## config.mk

```make
export PLATFORM = ihp-sg13g2
export DESIGN_NAME = syn_dp_ram_param
export DESIGN_NICKNAME = d
export VERILOG_FILES = /design/src/rtl/syn_dp_ram_param.sv
export SDC_FILE = /design/constraint.sdc
export NUM_CORES = 1
export LEC_CHECK = 0
export BUFFER_PORTS_ARGS = -buffer_cell sg13g2_buf_2
export CAP_MARGIN = 15
export CELL_PAD_IN_SITES_DETAIL_PLACEMENT = 0
export CELL_PAD_IN_SITES_GLOBAL_PLACEMENT = 1
export CORE_MARGIN = 30
export CORE_UTILIZATION = 49
export CTS_CLUSTER_DIAMETER = 30
export DETAILED_ROUTE_END_ITERATION = 10
export GPL_TIMING_DRIVEN = 0
export PLACE_DENSITY_LB_ADDON = 0.1
export SYNTH_ARGS = -nofsm -noshare
export SYNTH_HDL_FRONTEND = slang
export SYNTH_SLANG_ARGS = --single-unit
```

## constraint.sdc

```tcl
create_clock -name clk -period 3.4 [get_ports clk]
set_input_delay 0.34 -clock clk [delete_from_list [all_inputs] [get_ports clk]]
set_output_delay 0.34 -clock clk [all_outputs]
set_load 0.02 [all_outputs]
```

## src/rtl/syn_dp_ram_param.sv

```systemverilog
// Byte-enabled dual-port RAM with a post-reset clear sweep.
// Define SYN_DP_RAM_BYPASS_EN to forward write data on a same-address read.
module syn_dp_ram_param #(
   parameter int RAM_WIDTH = 8,
   parameter int RAM_DEPTH = 16,
   parameter int ADDR_SIZE = 4
) (
   input  logic                   clk,
   input  logic                   reset,
   input  logic                   write,
   input  logic [ADDR_SIZE-1:0]   write_addr,
   input  logic [RAM_WIDTH-1:0]   data_in,
   input  logic [RAM_WIDTH/8-1:0] byte_en,
   input  logic                   read,
   input  logic [ADDR_SIZE-1:0]   read_addr,
   output logic [RAM_WIDTH-1:0]   data_out,
   output logic                   read_valid,
   output logic                   busy
);

   localparam int NB = RAM_WIDTH / 8;
   localparam logic [ADDR_SIZE:0] DEPTH_W =
      (ADDR_SIZE+1)'(RAM_DEPTH);
   localparam logic [ADDR_SIZE-1:0] LAST =
      ADDR_SIZE'(RAM_DEPTH - 1);

   typedef enum logic {
      CLEAR,
      READY
   } state_t;

   state_t               state;
   logic [ADDR_SIZE-1:0] clr_cnt;
   logic [RAM_WIDTH-1:0] mem [RAM_DEPTH];

   logic                 wr_in_range;
   logic                 rd_in_range;
   logic                 wr_en;
   logic                 clr_en;
   logic                 rd_en;
   logic [RAM_WIDTH-1:0] rd_word;

   assign wr_in_range = {1'b0, write_addr} < DEPTH_W;
   assign rd_in_range = {1'b0, read_addr} < DEPTH_W;

   assign clr_en = !reset && (state == CLEAR);
   assign wr_en  = !reset && (state == READY)
                   && write && wr_in_range;
   assign rd_en  = !reset && (state == READY) && read;

   // Out-of-range reads return zero rather than aliasing.
   always_comb begin
      rd_word = '0;
      if (rd_in_range) begin
         rd_word = mem[read_addr];
      end
`ifdef SYN_DP_RAM_BYPASS_EN
      if (wr_en && (write_addr == read_addr)) begin
         for (int k = 0; k < NB; k++) begin
            if (byte_en[k]) begin
               rd_word[8*k +: 8] = data_in[8*k +: 8];
            end
         end
      end
`endif
   end

   // Storage has no reset; the sweep zeroes it afterwards.
   always_ff @(posedge clk) begin
      if (clr_en) begin
         mem[clr_cnt] <= '0;
      end else if (wr_en) begin
         for (int k = 0; k < NB; k++) begin
            if (byte_en[k]) begin
               mem[write_addr][8*k +: 8] <= data_in[8*k +: 8];
            end
         end
      end
   end

   always_ff @(posedge clk) begin
      if (reset) begin
         state      <= CLEAR;
         clr_cnt    <= '0;
         busy       <= 1'b1;
         data_out   <= '0;
         read_valid <= 1'b0;
      end else begin
         unique case (state)
            CLEAR: begin
               read_valid <= 1'b0;
               clr_cnt    <= clr_cnt + ADDR_SIZE'(1);
               if (clr_cnt == LAST) begin
                  state <= READY;
                  busy  <= 1'b0;
               end
            end
            READY: begin
               read_valid <= rd_en;
               if (rd_en) begin
                  data_out <= rd_word;
               end
            end
            default: begin
               state <= CLEAR;
               busy  <= 1'b1;
            end
         endcase
      end
   end

endmodule

```

==> results of run 1 <==
logic make-up after synthesis:
group,Yosys count,synth area share (%)
xor+xnor,3,0.346
mux,155,24.5
buf+inv,63,4.31
compound gates,53,4.30
simple gates,156,10.8
flops,143,55.6
other cells,1,0.0576
per-layer routing:
metal   share of wire, %  GRT usage (%)  vias to the layer above
Metal2                53           17.4                     2217
Metal3                44           11.9                       78
Metal1                 -              -                     2506
Metal5                 0              0                        -
Metal4               2.0          0.207                        0
power by group through the flow:
stage          Clock (W)  Combinational [W]  Sequential, W
6_report         0.00202           0.000151        0.00228
5_1_grt          0.00211           0.000165        0.00228
4_1_cts          0.00203           0.000148        0.00228
3_5_place_dp           0           0.000147        0.00230
3_3_place_gp           0           0.000141        0.00230
2_1_floorplan          0           0.000107        0.00230
stage by stage:
step	std cells	util, %	hold slack (ps)
2_1_floorplan	716	-	297
3_3_place_gp	741	54.6	301
3_5_place_dp	764	55.3	297
4_1_cts	828	61.5	165
5_1_grt	828	61.5	161
6_report	828	61.5	183
registers in the layout, indices dropped and copies added, names as in the netlist:
| register | count |
|---|---|
| state | 1 |
| clr_cnt | 4 |
| read_valid | 1 |
| data_out | 8 |
| mem | 128 |
| busy | 1 |
worst paths after layout:
| check | end | slack, ps |
|---|---|---|
| worst min register to register | busy$_SDFFE_PP1P_ | 310 |
| worst max register to register | mem[0][1]$_DFFE_PP_ | 1570 |
| worst max-delay path | mem[0][1]$_DFFE_PP_ | 1570 |
| worst min-delay path | state$_SDFF_PP0_ | 180 |
worst reg2reg max path, stage delays in order (launching register included):
cell	delay [ps]
dfrbpq_1	190
buf_8	80
nand2b_2	80
nor2_2	150
buf_2	160
buf_1	260
and2_1	150
buf_2	110
buf_2	140
buf_1	240
mux2_1	160
synth_stat cells:
cell      number
nand2b_1      37
buf_8          1
buf_2         32
mux4_1        14
a22oi_1       11
a221oi_1       5
xor2_1         1
nand3b_1       5
a21oi_2        2
mux2_1       141
nand2_1       42
nor2b_1        7
nor3_1         4
nand3_1       24
nor2_1        11
inv_1          6
buf_4          3
tiehi          1
and2_1        13
a21oi_1        3
or2_1          1
a21o_1         1
xnor2_1        2
buf_1         21
nand4_1        9
nor2b_2        1
dfrbpq_1     143
o21ai_1       31
nor2_2         1
nand2b_2       1
cell type report:
| cell class | instances | area share, % |
|---|---|---|
| tie | 143 | 6.65 |
| inverter | 6 | 0.209 |
| buffer | 57 | 3.27 |
| clock buffer | 49 | 9.64 |
| clock inverter | 15 | 0.523 |
| sequential | 143 | 44.9 |
| multi-input combinational | 367 | 32.3 |
| timing repair buffer | 48 | 2.52 |
==> results.cfg, run 1 <==
[run_status]
status = complete, but fails checks
violations = max-fanout violations

[synth]
synth.top_cell.area_share_pct = 55.6
synth_cells = 574
yosys_warnings = 1
yosysTopAreaCell = dfrbpq_1
ys_seq_area_share_pct = 55.6
ys_seq_elements = 143
ys_top_cells_by_area = dfrbpq_1, mux2_1, mux4_1
syn_avg_cell_area_um2 = 21.9
netlist_area_mm2 = 0.0126
ys_types = 30

[drt]
drc_errors = 0
drt_iter0_drc = 211
wl_metal4_um = 533
wl_metal2_um = 13900
drtPass1Iterations = 4
wl_um = 26000
via_per_inst = 5.80
ant_nets = 0
route.metal3.wl_um = 11600
vias = 4801
wl_per_cell_um = 31.5

[clock_network]
h-tree-depth = 5
cts_setup_buffers = 0
cts_tree = built
cts.path.max_buffers = 3
holdBufCountCts = 0
cts_resized = 0
clkTransAtPathRegs_ps = 20
cts.sinks = 143
cts_made_buffers = 49
clock_latency_ps = 370
cts_root_buf = buf_8

[setup_path]
crit_path_end_kind = register
cp_max_fo = 8
cp.depth = 10
path_cells = buf_8 -> nand2b_2 -> nor2_2 -> buf_2 -> buf_1 -> and2_1 -> buf_2 -> buf_2 -> buf_1 -> mux2_1
crit_slowest_cell = buf_1
critPathMaxStageDelay_ps = 260
critical_path_class = register to register
timing.rr.start = state$_SDFF_PP0_
cp.required_ps = 3650
crit_buf_inv = 6
crit_family = buffers and inverters
arrival_ps = 2080
startpoint = state$_SDFF_PP0_
r2r_cells = 10
crit_top_cell = buf_2
cp-start-kind = register

[final_layout]
filler_cell_count = 1284
final_cell_mix = dfrbpq_1, tiehi, mux2_1, buf_2, buf_1
n_antenna_cell = 0
nets = 836
area_growth_pct = 23.9
drive_gt1_share_pct = 13.9
regArea_mm2 = 0.00701
design_area_mm2 = 0.0156
multi_input_area_mm2 = 0.00504

[min_path]
hold_start = reset
hold_depth = 3
hold_path.class = primary input to register

[floorplanning]
rows = 42
initial_core_util_pct = 49.6
die-area_mm2 = 0.0485
die_w_um = 220
pin_count = 31
die-height_um = 220
num_tap_cells = 0
core-area_mm2 = 0.0254

[timing]
drv_fanout = 1
min_period_ps = 1830
relSlewSlack_pct = 75.1
fmax_ghz = 0.545
rsz0062_at_grt = false
slew_violations = 0
hold_viol_final = 0
period_share_pct = 54.0
tightestPinTransition_ps = 625
setup_ws_ps = 1570
finClkSkew_ps = 5.95
finalSetupTns_ps = 0
setup_violations = 0

[power_and_ir_drop]
p_clk_share_pct = 45.3
irDropWorstVdd_mv = 2.28
power.total_w = 0.00445
power.leakage_nw = 710
power.density_mw_per_mm2 = 285
p_int_w = 0.00375
swShare_pct = 15.7
p_sw_w = 0.000699
pwr-share-seq_pct = 51.3
comb_power_share_pct = 3.4

[placement]
portBuffers = 25
dpl.hpwl_um = 19000
pre_cts_ws_ps = 1320
globalplace.congestion = 0.484
post_dp_cell_area_mm2 = 0.0140

[global_route]
overflow = 0
antenna_found_initial = 0
grtUsageTotal_pct = 7.24
grt_first_pass_wirelength_um = 38900
grt_pass1_vias = 5254
grt_max_degree = 17

[run]
maxCapViolations = 0
No activity file was read; power rests on OpenSTA's default activity.
==> run 2: changes to the inputs <==
Settings changed: ABC_AREA from default to 1, CORE_UTILIZATION 49 to 44.
Clock period 3.4 ns to 1.47 ns, I/O delays scaled along.
==> run 2 against run 1 <==
Against the previous run: critical path depth grew 4; synthesized area grew 15%; hold slack worse by 120 ps; critical endpoint is now mem[9][1]$_DFFE_PP_; clock skew is 7.8 ps higher; cell count up 62%; largest cell class unchanged; flip-flop and latch count is the same; the run still ends with max-fanout violations unresolved; power grew 140%.
==> results.cfg, run 2 <==
[run_status]
status = complete, but fails checks
violations = max-fanout violations

[final_layout]
drive_gt1_share_pct = 15.5
final_util_pct = 57.9
final_cell_mix = nand2_1, nand3_1, tiehi, dfrbpq_1, inv_1
mostFrequentLayoutCell = nand2_1
largest_registers = mem: 128 flops, data_out: 8 flops, clr_cnt: 4 flops
design_area_mm2 = 0.0186
nets = 1347
area_growth_pct = 28.7
regMostFlops = mem
largest_reg_flops = 128
n_antenna_cell = 0
layout.cells.non_filler = 1339

[synth]
synthSimpleGateAreaFrac_pct = 39.8
synth_compound_gate_area_share_pct = 1.87
synth_xor_area_share_pct = 0
ys_types = 23
synth.area.mux_share_pct = 0
yosysMostFrequentCell = nand2_1
synth_comb_area_leader = simple AND/OR/NAND/NOR gates
netlist_area_mm2 = 0.0145
synth.top_cell.area_share_pct = 48.5
synth_flop_cell = dfrbpq_1
yosys_warnings = 1
ys_seq_area_share_pct = 48.5
yosys-top-cells-count = nand2_1, nand3_1, dfrbpq_1, inv_1, nand2b_1
ys_seq_elements = 143
syn_avg_cell_area_um2 = 14.3
ys_top_cells_by_area = dfrbpq_1, nand2_1, nand3_1
yosysTopAreaCell = dfrbpq_1
synth_cells = 1014

[run]
maxCapViolations = 0

[timing]
fmax_ghz = 0.692
tightestPinTransition_ps = 324
slew_violations = 0
rsz0062_at_grt = true
period_share_pct = 98.3
finClkSkew_ps = 13.7
min_period_ps = 1450
setup_ws_ps = 24.3
setup_violations = 0
relSlewSlack_pct = 87.1
hold_slack_ps = 62.1
drv_fanout = 1
hold_viol_final = 0

[placement]
globalplace.congestion = 0.510
portBuffers = 26
post_dp_cell_area_mm2 = 0.0162
pre_cts_ws_ps = -847
post-place-cells = 1248
dpl.hpwl_um = 29400

[drt]
wl_um = 39400
drc_errors = 0
drt_iter0_drc = 461
route.metal3.wl_um = 18000
top_layer_used = Metal5
via_per_inst = 5.47
wl_metal2_um = 19300
ant_nets = 0
drtPass1Iterations = 4
vias = 7329
wl_metal4_um = 1980
wl_per_cell_um = 29.4

[floorplanning]
initial_core_util_pct = 45.0
num_tap_cells = 0
core-area_mm2 = 0.0321
rows = 47
die-height_um = 241
die-area_mm2 = 0.0582
die_w_um = 241
pin_count = 31

[global_route]
grt_max_degree = 17
grt_first_pass_wirelength_um = 56300
antenna_found_initial = 0
grtUsageTotal_pct = 8.97
overflow = 0
grt_pass1_vias = 7385

[power_and_ir_drop]
power.leakage_nw = 959
irDropWorstVdd_mv = 15.9
power.density_mw_per_mm2 = 571

[setup_path]
path_cells = nand2_2 -> nor2_2 -> buf_8 -> inv_8 -> buf_16 -> nor2b_2 -> o21ai_1 -> buf_1 -> nor2_2 -> buf_8 -> buf_16 -> buf_1 -> nand3_1 -> nand2_1
cp_max_fo = 8
crit_path_end_kind = register
cp.required_ps = 1730
crit_path_end = mem[9][1]$_DFFE_PP_
arrival_ps = 1710
r2r_cells = 14
critPathMaxStageDelay_ps = 180
startpoint = state$_SDFF_PP0_
r2r_end = mem[9][1]$_DFFE_PP_
crit_slowest_cell = dfrbpq_2
cp-start-kind = register
timing.rr.start = state$_SDFF_PP0_
critical_path_class = register to register
r2r_slack_ps = 20

[clock_network]
clkTransAtPathRegs_ps = 30
cts_root_buf = buf_8
cts.sinks = 143
cts.path.max_buffers = 3
h-tree-depth = 5
clock_latency_ps = 380
cts_tree = built
cts_made_buffers = 49

[min_path]
hold_path.class = primary input to register
run 2: cell count changes in the layout (fill, tap and decap cells not counted), moves of 14 or more:
cell	change
o21ai_1	-29
buf_4	+23
mux4_1	-14
nand2_1	+309
nand2b_1	+14
inv_1	+55
nand2_2	+19
nor2b_1	+17
buf_8	+38
mux2_1	-141
nand3_1	+188
buf_1	+24
run 2: metrics by stage:
step,power [W],TNS (ps)
floorplan,0.00566,0
global placement,0.00581,-4380
detailed placement,0.00585,-90040
CTS,0.0106,0
global route,0.0108,-1950
finish,0.0106,0
run 2: kinds of logic (layout without fill, tap and decap cells):
logic type / count (synthesis) / count (layout)
compound gates: 26 / 26
buf+inv: 141 / 324
flops: 143 / 143
other cells: 1 / 143
simple gates: 703 / 703
run 2: report_power, final:
| group | internal [W] | total (W) | switching, W |
|---|---|---|---|
| Sequential | 0.00528 | 0.00528 | 0.00000434 |
| Combinational | 0.000234 | 0.000593 | 0.000359 |
| Clock | 0.00326 | 0.00474 | 0.00148 |
| Total | 0.00877 | 0.0106 | 0.00185 |
run 2: timing repair:
item	4_1_cts	5_1_grt
setup buffers	11	13
gates cloned	0	0
resized for setup	82	34
hold endpoints to repair	6	0
hold buffers	6	0
endpoints found under the setup margin	130	119
pin swaps	4	12
run 2: area by class of cell:
type	instances	area, um^2
Fill cell	1813	13500
Sequential cell	143	7010
Multi-Input combinational cell	729	6050
Clock buffer	49	1500
Timing Repair Buffer	121	1480
Buffer	73	1050
Tie cell	143	1040
Inverter	66	390
Clock inverter	15	81.6
run 2: worst min path at each step:
| stage | from | endpoint | slack (ps) | depth (start not counted) |
|---|---|---|---|---|
| after floorplan | mem[0][1]$_DFFE_PP_ | mem[0][1]$_DFFE_PP_ | 260 | 2 |
| after global placement | mem[3][5]$_DFFE_PP_ | mem[3][5]$_DFFE_PP_ | 270 | 2 |
| after detailed placement | mem[11][7]$_DFFE_PP_ | mem[11][7]$_DFFE_PP_ | 280 | 2 |
| after CTS | reset | data_out[7]$_SDFFE_PP0P_ | 50 | 4 |
| after global routing | reset | data_out[7]$_SDFFE_PP0P_ | 30 | 4 |
| final | reset | data_out[7]$_SDFFE_PP0P_ | 60 | 4 |
run 2: routing by layer:
layer / track usage, % / vias to the layer above
Metal1: - / 3829
Metal2: 21.3 / 3286
Metal3: 14.9 / 212
Metal4: 0.187 / 2
Metal5: 0.0716 / -
run 2: worst max-delay path, delay by kind of cell, from the launching register on:
| family | cells | cell delay, ps |
|---|---|---|
| AO/OA/AOI/OAI | 1 | 90 |
| buffers and inverters | 7 | 610 |
| flip-flops | 1 | 180 |
| AND/OR/NAND/NOR | 6 | 460 |
==> run 3: changes to the inputs <==
Settings changed: ABC_AREA 1 to default, CORE_UTILIZATION 44 to 47, SKIP_CTS_REPAIR_TIMING from default to 1.
==> run 3 against run 2 <==
Against the previous run: the flow still finishes with violations (max-fanout violations); non-clock buffer count decreased by 80; via count decreased by 34%; sequential share of layout area grew 6.4 points; cell area is 15% lower; power decreased by 3.2%; clock power fell by 2%; combinational power down 41%; count of clock-buffer cells in the layout unchanged; global-route usage down 2.1 points; sequential power hardly changed.
==> results.cfg, run 3 (synthesis gave the netlist of run 1 again) <==
[timing]
period_share_pct = 95.1
slew_violations = 0
finClkSkew_ps = 28.3
min_period_ps = 1400
relSlewSlack_pct = 79.8
hold_viol_final = 0
tightestPinTransition_ps = 507
fmax_ghz = 0.715
hold_slack_ps = 86.5
setup_violations = 0
drv_fanout = 1

[final_layout]
nets = 845
area_growth_pct = 26.1
largest_reg_flops = 128
mostFrequentLayoutCell = tiehi
n_antenna_cell = 0
final_cell_mix = tiehi, dfrbpq_1, mux2_1, buf_2, buf_8
largest_registers = mem: 128 flops, data_out: 8 flops, clr_cnt: 4 flops
regMostFlops = mem
drive_gt1_share_pct = 15.7
design_area_mm2 = 0.0159

[clock_network]
clock_latency_ps = 390
cts_made_buffers = 49
cts.sinks = 143
cts_tree = built
h-tree-depth = 5
cts_root_buf = buf_8
cts.path.max_buffers = 3
clkTransAtPathRegs_ps = 30

[floorplanning]
initial_core_util_pct = 47.5
die-height_um = 224
core-area_mm2 = 0.0265
die-area_mm2 = 0.0500
rows = 43
pin_count = 31
die_w_um = 224
num_tap_cells = 0

[setup_path]
cp.required_ps = 1730
crit_path_end_kind = register
critical_path_class = register to register
cp_max_fo = 6
r2r_end = mem[6][5]$_DFFE_PP_
r2r_slack_ps = 70
timing.rr.start = state$_SDFF_PP0_
r2r_cells = 8
cp-start-kind = register
arrival_ps = 1660

[global_route]
grt_pass1_vias = 5276
grtUsageTotal_pct = 6.86
overflow = 0
grt_max_degree = 17
grt_first_pass_wirelength_um = 38500
antenna_found_initial = 0

[drt]
ant_nets = 0
drc_errors = 0
wl_um = 25800
drtPass1Iterations = 4
vias = 4835
drt_iter0_drc = 187
via_per_inst = 5.78
wl_per_cell_um = 30.9

[power_and_ir_drop]
irDropWorstVdd_mv = 6.63
power.leakage_nw = 776
power.total_w = 0.0103
power.density_mw_per_mm2 = 647

[min_path]
hold_start = read
hold_path.class = primary input to register
hold_depth = 3
hold_end = read_valid$_SDFF_PP0_

[run_status]
status = complete, but fails checks
violations = max-fanout violations

[placement]
dpl.hpwl_um = 19000
portBuffers = 25
globalplace.congestion = 0.487
post_dp_cell_area_mm2 = 0.0140

[run]
maxCapViolations = 0
==> run 3: cell types whose count changed in the layout (fill, tap and decap cells not counted), sizes merged, moves of 21 or more <==
cell / before / now
o21ai: 2 / 31
inv: 81 / 21
nor2: 33 / 12
buf: 237 / 163
mux2: 0 / 141
nand3: 212 / 24
nand2: 370 / 42
==> run 3: metal layers <==
| layer | track usage [%] | vias to the layer above | routed length, um |
|---|---|---|---|
| Metal1 | - | 2523 | - |
| Metal4 | 0.0685 | 0 | 339 |
| Metal3 | 11.7 | 71 | 12100 |
| Metal2 | 16.1 | 2241 | 13400 |
| Metal5 | 0 | - | 0 |
==> run 3: through the flow <==
stage	std cells	setup slack [ps]	util, %	setup TNS [ps]
floorplan	716	320	-	0
global placement	741	10.3	52.2	0
detailed placement	764	-300	52.9	-15640
CTS	828	-308	58.8	-13950
global route	837	-19.4	59.9	-127
finish	837	71.5	59.9	0
==> run 3: where the power goes <==
| group | internal [W] | switching [W] |
|---|---|---|
| logic | 0.000147 | 0.000205 |
| registers | 0.00528 | 0.00000244 |
| clock network | 0.00326 | 0.00139 |
| total | 0.00868 | 0.00160 |
==> run 3: layout make-up <==
class / count / area (um^2)
fill: 1330 / 10600
sequential: 143 / 7010
multi-input combinational: 367 / 5050
clock buffer: 49 / 1500
tie: 143 / 1040
timing repair buffer: 61 / 601
buffer: 53 / 572
clock inverter: 15 / 81.6
inverter: 6 / 32.7
==> run 3: critical path, stage by stage (launching register included) <==
cell,delay (ps)
dfrbpq_2,210
nor2b_2,140
buf_2,110
nand4_1,110
a221oi_1,240
nand2_1,130
buf_8,110
buf_1,90
mux2_1,140
==> run 3: worst max-delay path by stage <==
stage                     slack [ps]              from                  endpoint  cells after the start
after floorplan                  320  state$_SDFF_PP0_       mem[4][5]$_DFFE_PP_                      7
after global placement            10      read_addr[1]  data_out[0]$_SDFFE_PP0P_                      6
after detailed placement        -300           byte_en      mem[10][3]$_DFFE_PP_                     10
after CTS                       -310  state$_SDFF_PP0_       mem[2][1]$_DFFE_PP_                     10
after global routing             -20  state$_SDFF_PP0_      mem[11][0]$_DFFE_PP_                      9
final                             70  state$_SDFF_PP0_       mem[6][5]$_DFFE_PP_                      8
